--- src/rtl/addr_gen_param.sv ---
// rtl/addr_gen_param.sv - programmable base+i*stride address generator with one-shot/wrap modes
module addr_gen_param #(
  parameter int ADDR_W = 10
) (
  input  logic              clk,
  input  logic              rst,
  input  logic              start,
  input  logic              abort,
  input  logic [ADDR_W-1:0] base,
  input  logic [ADDR_W-1:0] stride,
  input  logic [ADDR_W-1:0] last_idx,
  input  logic              wrap_mode,
  input  logic              ack,
  output logic [ADDR_W-1:0] addr,
  output logic              valid,
  output logic              busy,
  output logic              done,
  output logic              status
);

  typedef enum logic [1:0] {S_IDLE, S_RUN, S_DONE} state_t;

  state_t            state_q, state_d;
  logic [ADDR_W-1:0] addr_q, addr_d;
  logic [ADDR_W-1:0] idx_q, idx_d;
  logic [ADDR_W-1:0] base_q, base_d;
  logic [ADDR_W-1:0] stride_q, stride_d;
  logic [ADDR_W-1:0] last_q, last_d;
  logic              wrap_q, wrap_d;
  logic              done_q, done_d;
  logic              status_q, status_d;
  logic              last_hit;

  // Compare before increment so a full-range sequence never overflows idx.
  assign last_hit = (idx_q == last_q);

  always_ff @(posedge clk) begin
    if (rst) begin
      state_q  <= S_IDLE;
      addr_q   <= '0;
      idx_q    <= '0;
      base_q   <= '0;
      stride_q <= '0;
      last_q   <= '0;
      wrap_q   <= 1'b0;
      done_q   <= 1'b0;
      status_q <= 1'b1;
    end else begin
      state_q  <= state_d;
      addr_q   <= addr_d;
      idx_q    <= idx_d;
      base_q   <= base_d;
      stride_q <= stride_d;
      last_q   <= last_d;
      wrap_q   <= wrap_d;
      done_q   <= done_d;
      status_q <= status_d;
    end
  end

  always_comb begin
    state_d = state_q;
    case (state_q)
      S_IDLE, S_DONE: if (start) state_d = S_RUN;
      S_RUN: begin
        if (abort) begin
          state_d = S_IDLE;
        end else if (ack && last_hit && !wrap_q) begin
          state_d = S_DONE;
        end
      end
      default: state_d = S_IDLE;
    endcase
  end

  always_comb begin
    addr_d   = addr_q;
    idx_d    = idx_q;
    base_d   = base_q;
    stride_d = stride_q;
    last_d   = last_q;
    wrap_d   = wrap_q;
    done_d   = 1'b0;
    status_d = status_q;
    case (state_q)
      S_IDLE, S_DONE: begin
        if (start) begin
          base_d   = base;
          stride_d = stride;
          last_d   = last_idx;
          wrap_d   = wrap_mode;
          addr_d   = base;
          idx_d    = '0;
          status_d = 1'b1;
        end
      end
      S_RUN: begin
        // Abort wins over a same-cycle ack: everything holds.
        if (!abort && ack) begin
          if (last_hit) begin
            done_d = 1'b1;
            if (wrap_q) begin
              addr_d = base_q;
              idx_d  = '0;
            end else begin
              status_d = 1'b0;
            end
          end else begin
            addr_d = addr_q + stride_q;
            idx_d  = idx_q + 1'b1;
          end
        end
      end
      default: ;
    endcase
  end

  always_comb begin
    addr   = addr_q;
    valid  = (state_q == S_RUN);
    busy   = (state_q == S_RUN);
    done   = done_q;
    status = status_q;
  end

endmodule
--- config.mk ---
export PLATFORM = asap7
export DESIGN_NAME = addr_gen_param
export DESIGN_NICKNAME = d
export VERILOG_FILES = /design/src/rtl/addr_gen_param.sv
export SDC_FILE = /design/constraint.sdc
export NUM_CORES = 1
export LEC_CHECK = 0
export BUFFER_PORTS_ARGS = -buffer_cell BUFx2_ASAP7_75t_R
export CAP_MARGIN = 30
export CORE_AREA = 2 2 13.8 12.8
export CORNER = TC
export CTS_BUF_LIST = BUFx2_ASAP7_75t_R BUFx4_ASAP7_75t_R BUFx8_ASAP7_75t_R
export CTS_CLUSTER_SIZE = 24
export DETAILED_ROUTE_END_ITERATION = 10
export DIE_AREA = 0 0 15.8 14.8
export GPL_ROUTABILITY_DRIVEN = 0
export PLACE_DENSITY = 0.67
export SLEW_MARGIN = 5
export SYNTH_ARGS = -nofsm -noshare
export SYNTH_HDL_FRONTEND = slang
export SYNTH_SLANG_ARGS = --single-unit
--- constraint.sdc ---
# times in ps, capacitances in fF
create_clock -name clk -period 520 [get_ports clk]
set_input_delay 130 -clock clk [delete_from_list [all_inputs] [get_ports clk]]
set_output_delay 130 -clock clk [all_outputs]
set_load 5 [all_outputs]
== Word level (Yosys, flattened, before mapping) ==
Index checks and enable logic that the tools add are counted.

* Add/subtract/negate cells: 2
* Eq/ne operators: 9
* Multiplexer cells: 20
* Bitwise logic cells: 2
* Reduce and logical (&&, ||, !) cells: 13

{| class="wikitable"
|+ Operator list
! cell !! number
|-
| 2-to-1 mux 10 bit || 8
|-
| one-hot mux 10 bit (2 select lines) || 2
|-
| adder 10 x 1 -> 10 bit (second input constant) || 1
|-
| adder 10 bit || 1
|-
| == test 10 bit || 1
|-
| 2-to-1 mux 2 bit || 3
|-
| 2-to-1 mux 1 bit || 5
|-
| AND reduction 5 bit || 1
|-
| inequality test 2 x 1 -> 1 bit (second input constant) || 2
|-
| inequality test 2 bit (second input constant) || 2
|-
| one-hot mux 2 bit (2 select lines) || 1
|-
| AND reduction 2 bit || 2
|-
| AND reduction 4 bit || 1
|-
| logical AND 1 bit || 3
|-
| inequality test 3 x 2 -> 1 bit (second input constant) || 1
|-
| inequality test 3 bit (second input constant) || 1
|-
| OR reduction 3 bit || 1
|-
| == test 2 x 1 -> 1 bit (second input constant) || 1
|-
| == test 2 bit (second input constant) || 1
|-
| logical NOT 1 bit || 2
|-
| logical NOT 2 bit || 1
|-
| inverter 1 bit || 2
|-
| one-hot mux 1 bit (2 select lines) || 1
|-
| nonzero test 2 bit || 1
|-
| OR reduction 2 bit || 1
|}

* Register bits after elaboration: 55
* Input port bits: 36
* Output and inout bits: 14
* Logic and storage cells: 55

== Longest topological paths before layout ==
Gate-level depths: netlist of run 1.

* Word-level depth: 6
* Depth in mapped cells: 10
* Gate-level depth less buffers: 9

== Least setup slack after synthesis of run 1 ==
No wires, ideal clock.

* Path kind: in2reg
* Start point: input abort
* End point: register idx_q[9]
* Library setup time: 21.1 ps
* Arrival time: 352.5 ps
* Required time: 498.9 ps
* Setup slack: 146.3 ps
* Stages: 8
* Buffers on the path: 1
* Cells stage by stage: INVx1 -> AND3x1 -> NAND2x1 -> AO32x1 -> BUFx6f -> OR5x1 -> OR4x1 -> AOI21x1

* Word-level cells in the longest chain between the ends: 4

{| class="wikitable"
|+ Ends and longest elaborated chain
! item !! RTL line !! text
|-
| start: declaration || 8 || <nowiki>input logic abort,</nowiki>
|-
| logical NOT 1 bit || 99 || <nowiki>if (!abort && ack) begin</nowiki>
|-
| logical AND 1 bit || 99 ||
|-
| inequality test 2 x 1 -> 1 bit (no source line) || -- ||
|-
| AND reduction 4 bit (no source line) || -- ||
|-
| end signal: assignment || 51 || <nowiki>idx_q <= idx_d;</nowiki>
|-
| end: declaration || 25 || <nowiki>logic [ADDR_W-1:0] idx_q, idx_d;</nowiki>
|}

Every way passes these cells.
A chain may end at the register's enable or synchronous reset.

== Worst setup path in the final report of run 1 ==
* Start point: register state_q[0]
* End point: output valid

* Word-level cells in the longest chain between the ends: 1

{| class="wikitable"
|+ Ends and longest elaborated chain
! item !! RTL line !! text
|-
| start: declaration || 23 || <nowiki>state_t state_q, state_d;</nowiki>
|-
| start signal: assignment || 49 || <nowiki>state_q <= state_d;</nowiki>
|-
| == test 2 x 1 -> 1 bit || 120 || <nowiki>valid = (state_q == S_RUN);</nowiki>
|-
| end: declaration || 15 || <nowiki>output logic valid,</nowiki>
|}

Every way passes these cells.

==> results.cfg, run 1 <==
[critical_path]
endpoint_kind = output port
crit_type = flip-flop to output port
rr_worst_depth = 8
rrSetupSlack_ps = 130
arrival_ps = 318
r2r_start = idx_q[0]
startpoint_type = flip-flop
cp-endpoint = valid
r2r-end = addr[8]
worstPathRequired_ps = 390
critical_path.startpoint = state_q[0]
cp_max_fo = 14

[sta]
fmax_ghz = 2.23
skew_ps = 4.63
timing.final.crit_share_pct = 86.2
relSlewSlack_pct = 44.1
rsz0062_at_grt = false
final-hold-violation-count = 0
finalSetupViolations = 0
finalSetupTns_ps = 0
final_max_slew_viol_count = 0
fin_crit_ps = 448
holdWs_ps = 75.0
tightest_slew_ps = 179

[clock_tree]
cts_root_buf = BUFx4
path_clk_slew_ps = 30
postCtsSetupBuffers = 0
insertion_delay_ps = 60
h-tree-depth = 2
clockBufferDepth = 2
ctsHoldBuffers = 0
cts_resized = 0
cts_tree = done
cts_num_sinks = 55
cts_buffers = 5

[global_routing]
overflow = 0
grt_max_degree = 54
grt_pass1_vias = 3177
grtUsageTotal_pct = 5.30
grt_pass1_wl_mm = 1.61

[power]
vdd_drop_max_uv = 1500
p_per_area_nw_per_um2 = 5590
power.leakage_nw = 42.9

[detailed_routing]
drc = 0
antenna_left = 0
drt_iter0_drc = 124
avgRoutedWirePerCell_um = 2.14
drtPass1Iterations = 4
drt-total-wl_mm = 1.03
vias_per_cell = 7.18
vias = 3461

[placement]
portBuffers = 49
hpwl_um = 770

[cells_and_area]
final_layout_size_suffix_gt1_share_pct = 42.8
fin_nets = 440
syn_to_final_growth_pct = 9.42
diodes = 0

[min_path]
worstHoldPathType = flip-flop to flip-flop

[status]
status = finished clean

[yosys]
synth_area_leaders = DFFHQNx1, OA211x2, NAND2x1
syn_nets = 409
synth_ff_type = DFFHQNx1
ys_warn_count = 1
netlist_area_um2 = 48.9
yosysMostFrequentCell = DFFHQNx1
async_flop_share_pct = 0
synth-seq-cells = 55
synth_seq_area_share_pct = 32.8
yosysTopAreaCell = DFFHQNx1
synth_common_cells = DFFHQNx1, OA211x2, NAND2x1, INVx1, BUFx2
synth.distinct_cells = 37
synth_top_area_share_pct = 32.8
avgSynthCellArea_um2 = 0.132
syn_inst = 372

[floorplan]
num_io_pins = 50
die_w_um = 15.8
core-area_um2 = 123
initial_core_util_pct = 39.7
num_rows = 39
die_area_um2 = 234
die_h_um = 14.8

[job]
cap_violations = 0
registers in the layout, summed over array words and instances (netlist names):
signal    cells
addr         10
base_q       10
idx_q        10
last_q       10
stride_q     10
state_q       2
done          1
status        1
wrap_q        1
where the power goes:
group / leakage (nW) / internal [mW] / switching [mW] / total [mW]
Combinational: 29.8 / 0.0467 / 0.0428 / 0.0896
Sequential: 12.4 / 0.135 / 0.0130 / 0.148
Clock: 0.819 / 0.0210 / 0.0406 / 0.0615
Total: 42.9 / 0.203 / 0.0964 / 0.300
placed cells by master (no fill, tap or decap), types with 3 or more instances in the layout:
cell	instances
XNOR2x2	12
OR4x1	9
XOR2x2	11
XNOR2x1	3
DFFHQNx1	55
AOI211x1	3
OAI21x1	8
AND4x1	3
NAND2x1	38
AOI21x1	8
AOI22x1	4
OA21x2	6
OR3x1	9
OA211x2	44
BUFx4	5
OR2x2	17
AND2x2	12
AO221x1	7
AO22x1	4
NOR2x1	6
INVx1	34
MAJx2	4
AO21x1	16
BUFx2	50
AOI221x1	5
AND3x1	13
cell type report:
class                   instances  area (um2)
clock buffers                   6       0.583
clock inverters                 2       0.146
fillers                       638        69.9
inverters                      35        1.55
multi-input cells             254        29.1
flip-flops and latches         55        16.0
well taps                      78        2.27
repair buffers                 52        3.89
layer usage:
layer  vias to the layer above  routed length, um  global-route usage [%]
M5                           0                 43                    1.65
M6                           0                  0                       0
M3                         150                465                    9.85
M2                        1915                450                    12.7
M1                        1369                  -                       -
M4                          27                 72                    1.61
M7                           -                  0                       0
logic make-up (layout without fill, tap and decap cells):
logic type      Yosys count  in the layout  share of synthesized area [%]
buf+inv                  63             95                           7.84
flops                    55             55                           32.8
xor+xnor                 26             26                           8.61
compound gates          112            112                           28.5
simple gates            111            111                           20.8
fa+ha+maj                 5              5                           1.49
worst max-delay path: stages, from the launching register on:
cell	delay, ps
DFFHQNx1	64
INVx1	23
NAND2x1	62
INVx1	59
BUFx2	45
through the flow:
stage | power (mW) | worst slack [ps] | area (um2) | instances | util, %
floorplan | 0.230 | 146 | 48.9 | 372 | -
global placement | 0.242 | 132 | 52.8 | 474 | 42.8
detailed placement | 0.243 | 131 | 52.8 | 474 | 42.8
CTS | 0.301 | 76.4 | 53.5 | 482 | 43.4
global route | 0.309 | 59.4 | 53.5 | 482 | 43.4
finish | 0.300 | 71.6 | 53.5 | 482 | 43.4
worst min path at each step:
| stage | cells past startpoint | end | slack [ps] | start |
|---|---|---|---|---|
| 2_1_floorplan | 2 | idx_q[8] | 68 | idx_q[8] |
| 3_3_place_gp | 2 | idx_q[7] | 73 | idx_q[6] |
| 3_5_place_dp | 2 | idx_q[7] | 75 | idx_q[6] |
| 4_1_cts | 2 | idx_q[7] | 74 | idx_q[6] |
| 5_1_grt | 2 | idx_q[7] | 77 | idx_q[6] |
| 6_report | 2 | idx_q[7] | 75 | idx_q[6] |
No activity file was read; power rests on OpenSTA's default activity.
==> run 2, diff against run 1 <==
CORE_AREA = 2 2 11.5 15.4   (was 2 2 13.8 12.8)
DIE_AREA = 0 0 13.5 17.4   (was 0 0 15.8 14.8)
==> run 2 against run 1 <==
Against the previous run: clock skew shrank 0.59 ps; highest routed layer unchanged; total power up 4.0%; sequential power barely moved; critical endpoint is now busy; register-to-register slack lost 7 ps; via count fell by 0.29%; cell area rose by 1.4%.
==> results.cfg, run 2 (synthesis results as in run 1) <==
[global_routing]
grt_max_degree = 54
grt_pass1_wl_mm = 1.65
overflow = 0
grtUsageTotal_pct = 5.46
grt_pass1_vias = 3235

[sta]
final-hold-violation-count = 0
setup_ws_ps = 71.1
tightest_slew_ps = 190
rsz0062_at_grt = false
fmax_ghz = 2.23
skew_ps = 4.04
fin_crit_ps = 449
finalSetupViolations = 0
timing.final.crit_share_pct = 86.3
final_max_slew_viol_count = 0
relSlewSlack_pct = 40.6
finalSetupTns_ps = 0

[critical_path]
crit_path_max_incr_delay_ps = 65
endpoint_kind = output port
crit_path_top_delay_cell = DFFHQNx1
critical_path_buf_inv_count = 3
crit_path_frequent_cell = INVx1
crit_family = buffers and inverters
worstPathRequired_ps = 390
startpoint_type = flip-flop
worstPathCellList = INVx1 -> NAND2x1 -> INVx1 -> BUFx2
arrival_ps = 319
cp_max_fo = 14
crit_type = flip-flop to output port

[cells_and_area]
final_cell_mix = DFFHQNx1, BUFx2, OA211x2
final_layout_size_suffix_gt1_share_pct = 42.8
diodes = 0
fin_cells = 502
final_common_cell = DFFHQNx1
final_core_util_pct = 43.7
syn_to_final_growth_pct = 10.9
fin_nets = 440
final_area_um2 = 54.3
multiInputGateArea_um2 = 29.1
fillers = 664
regArea_um2 = 16.0

[power]
p_per_area_nw_per_um2 = 5740
power.leakage_nw = 43.2
vdd_drop_max_uv = 2070

[floorplan]
num_io_pins = 50
num_rows = 49
initial_core_util_pct = 39.4
die_area_um2 = 235
die_w_um = 13.5
core-area_um2 = 124
die_h_um = 17.4

[clock_tree]
postCtsSetupBuffers = 0
cts_resized = 0
path_clk_slew_ps = 31
cts_buffers = 5
h-tree-depth = 2
ctsHoldBuffers = 0
clockBufferDepth = 2
insertion_delay_ps = 60
cts_num_sinks = 55
cts_tree = done
cts_root_buf = BUFx4

[min_path]
worstHoldPathType = flip-flop to flip-flop

[placement]
hpwl_um = 798
dp_cells = 494
portBuffers = 49
placed_cell_area_um2 = 53.3
place_ws_ps = 117

[detailed_routing]
avgRoutedWirePerCell_um = 2.11
drtPass1Iterations = 4
antenna_left = 0
drc = 0
drt-m2-wl_um = 396
drt-total-wl_mm = 1.06
wl_m3_um = 546
vias_per_cell = 6.87
vias = 3451
m4_length_um = 78
drt_iter0_drc = 127
dr.max_layer_used = M5

[status]
status = finished clean

[job]
cap_violations = 0
-- run 2: layout make-up --
cell class	instances	share of cell area, %
Sequential cell	55	29.6
Timing Repair Buffer	52	7.07
Clock buffer	8	1.72
Inverter	35	2.85
Tap cell	98	5.27
Multi-Input combinational cell	254	53.5
-- run 2: per-stage QoR --
step,total power [mW],hold slack (ps)
after floorplan,0.230,68.1
after global placement,0.243,75.3
after detailed placement,0.244,75.8
after CTS,0.312,75.7
after global routing,0.320,77.7
final,0.311,75.6
-- run 2: routing by layer --
metal,vias up,track usage [%]
M1,1371,-
M4,33,1.95
M3,157,11.6
M2,1890,11.2
M7,-,0
M6,0,0
M5,0,1.65
-- run 2: worst paths after layout --
kind                            slack (ps)  cells past startpoint         to        from
worst min-delay path                    76                      2  base_q[8]   base_q[8]
worst max register to register         123                      8    addr[8]    idx_q[0]
worst min register to register          76                      2  base_q[8]   base_q[8]
worst max-delay path                    71                      4       busy  state_q[0]
-- run 2: tightest hold or removal path: stages (launching register included) --
cell and delay [ps]:
DFFHQNx1 52, INVx1 10, OA211x2 31
-- run 2: report_power, final --
part           switching (mW)  internal (mW)  total, mW
registers              0.0132          0.135      0.149
clock network          0.0403         0.0323     0.0727
logic                  0.0432         0.0469     0.0901
==> run 3, diff against run 2 <==
PLACE_DENSITY = 0.69   (was 0.67)
clock period = 380 ps   (was 520 ps; I/O delays follow)
==> run 3 against run 2 <==
Against the previous run: via count rose by 0.58%; total power rose by 35%; wire length fell by 0.75%; clock skew barely moved; cell count rose by 2.2%; clock power rose by 24%; non-clock buffer count rose by 11; global-route usage barely moved; sequential power rose by 36%; register-to-register slack got worse by 100 ps.
==> results.cfg, run 3 (synthesis results as in run 1) <==
[sta]
finalSetupViolations = 0
rsz0062_at_grt = false
tightest_slew_ps = 177
final-hold-violation-count = 0
fmax_ghz = 2.78
fin_crit_ps = 360
timing.final.crit_share_pct = 94.7
relSlewSlack_pct = 44.7
final_max_slew_viol_count = 0
skew_ps = 4.00
finalSetupTns_ps = 0

[detailed_routing]
drt-m2-wl_um = 376
vias = 3471
wl_m3_um = 558
vias_per_cell = 6.77
antenna_left = 0
drc = 0
drtPass1Iterations = 4
avgRoutedWirePerCell_um = 2.05
drt_iter0_drc = 85
drt-total-wl_mm = 1.05
m4_length_um = 72

[clock_tree]
cts_resized = 0
clockBufferDepth = 2
cts_tree = done
ctsHoldBuffers = 0
cts_num_sinks = 55
postCtsSetupBuffers = 0
cts_buffers = 5
path_clk_slew_ps = 30
cts_root_buf = BUFx4
insertion_delay_ps = 60
h-tree-depth = 2

[floorplan]
initial_core_util_pct = 39.4
num_io_pins = 50
num_rows = 49
die_h_um = 17.4
die_w_um = 13.5
core-area_um2 = 124
die_area_um2 = 235

[cells_and_area]
final_area_um2 = 55.2
diodes = 0
final_common_cell = DFFHQNx1
fin_cells = 513
final_layout_size_suffix_gt1_share_pct = 44.3
final_cell_mix = DFFHQNx1, BUFx2, OA211x2
fin_nets = 451
syn_to_final_growth_pct = 12.8

[power]
share_comb_of_total_power_pct = 30.4
pwr-share-clk_pct = 21.4
vdd_drop_max_uv = 2290
p_seq_share_pct = 48.2
power.leakage_nw = 44.8
switching_power_mw = 0.133
power.internal_mw = 0.286
switching_share_pct = 31.7
p_per_area_nw_per_um2 = 7600
total_power_mw = 0.419

[global_routing]
grt_util_m3_pct = 12.2
busiest_layer = M3
grt_max_degree = 53
grt_use_m4_pct = 1.66
overflow = 0
use_m2_pct = 10.6
grtUsageTotal_pct = 5.47
grt_pass1_vias = 3364
grt_pass1_wl_mm = 1.67

[critical_path]
cp_max_fo = 16
endpoint_kind = flip-flop
arrival_ps = 406
worstPathRequired_ps = 427
startpoint_type = flip-flop
crit_type = flip-flop to flip-flop

[status]
status = finished clean

[placement]
dp_cells = 505
hpwl_um = 827
portBuffers = 49
placed_cell_area_um2 = 54.4

[job]
cap_violations = 0

[min_path]
worstHoldPathType = input port to flip-flop
[run 3: cell count changes in the layout (fill, tap and decap cells not counted)]
cell and delta:
BUFx2 -1, BUFx3 +10, BUFx6f +1, BUFx8 -1, INVx2 +1, INVx3 +1
[run 3: layout make-up]
| class | count | area [um2] |
|---|---|---|
| clock buffers | 6 | 0.685 |
| clock inverters | 2 | 0.131 |
| fillers | 645 | 69.1 |
| inverters | 35 | 1.55 |
| multi-input cells | 254 | 29.1 |
| flip-flops and latches | 55 | 16.0 |
| well taps | 98 | 2.86 |
| repair buffers | 63 | 4.86 |
[run 3: path summary, 6_finish.rpt]
check,start,to,slack [ps],cells after the start
setup / recovery,last_q[8],addr[8],20,8
hold / removal,ack,done,53,2
setup reg to reg,last_q[8],addr[8],20,8
hold reg to reg,state_q[1],state_q[1],75,2
[run 3: layer usage]
metal	part of all wire, %	vias up
M7	0	-
M6	0	0
M5	4.2	0
M4	6.8	31
M3	53	157
M2	36	1890
M1	-	1393
[run 3: worst max-delay path, stage by stage (launching register included)]
cell      delay, ps
DFFHQNx1         72
XNOR2x1          30
AND4x1           33
AND5x2           46
AO32x1           43
BUFx3            41
OR4x1            22
OR3x1            15
AND5x1           40
[run 3: through the flow]
stage          util, %  setup WS [ps]  hold WS [ps]
3_5_place_dp      43.7           23.9          75.0
5_1_grt           44.4           8.29          49.3
2_1_floorplan        -           35.8          68.1
3_3_place_gp      43.7           27.1          73.8
4_1_cts           44.4           23.2          51.7
6_report          44.4           20.1          53.1
[run 3: power groups by stage]
| stage | Sequential (mW) | Clock [mW] | Combinational, mW |
|---|---|---|---|
| 4_1_cts | 0.202 | 0.0904 | 0.128 |
| 6_report | 0.202 | 0.0899 | 0.127 |
| 3_3_place_gp | 0.209 | 0 | 0.127 |
| 5_1_grt | 0.203 | 0.0941 | 0.133 |
| 3_5_place_dp | 0.209 | 0 | 0.127 |
| 2_1_floorplan | 0.202 | 0 | 0.114 |
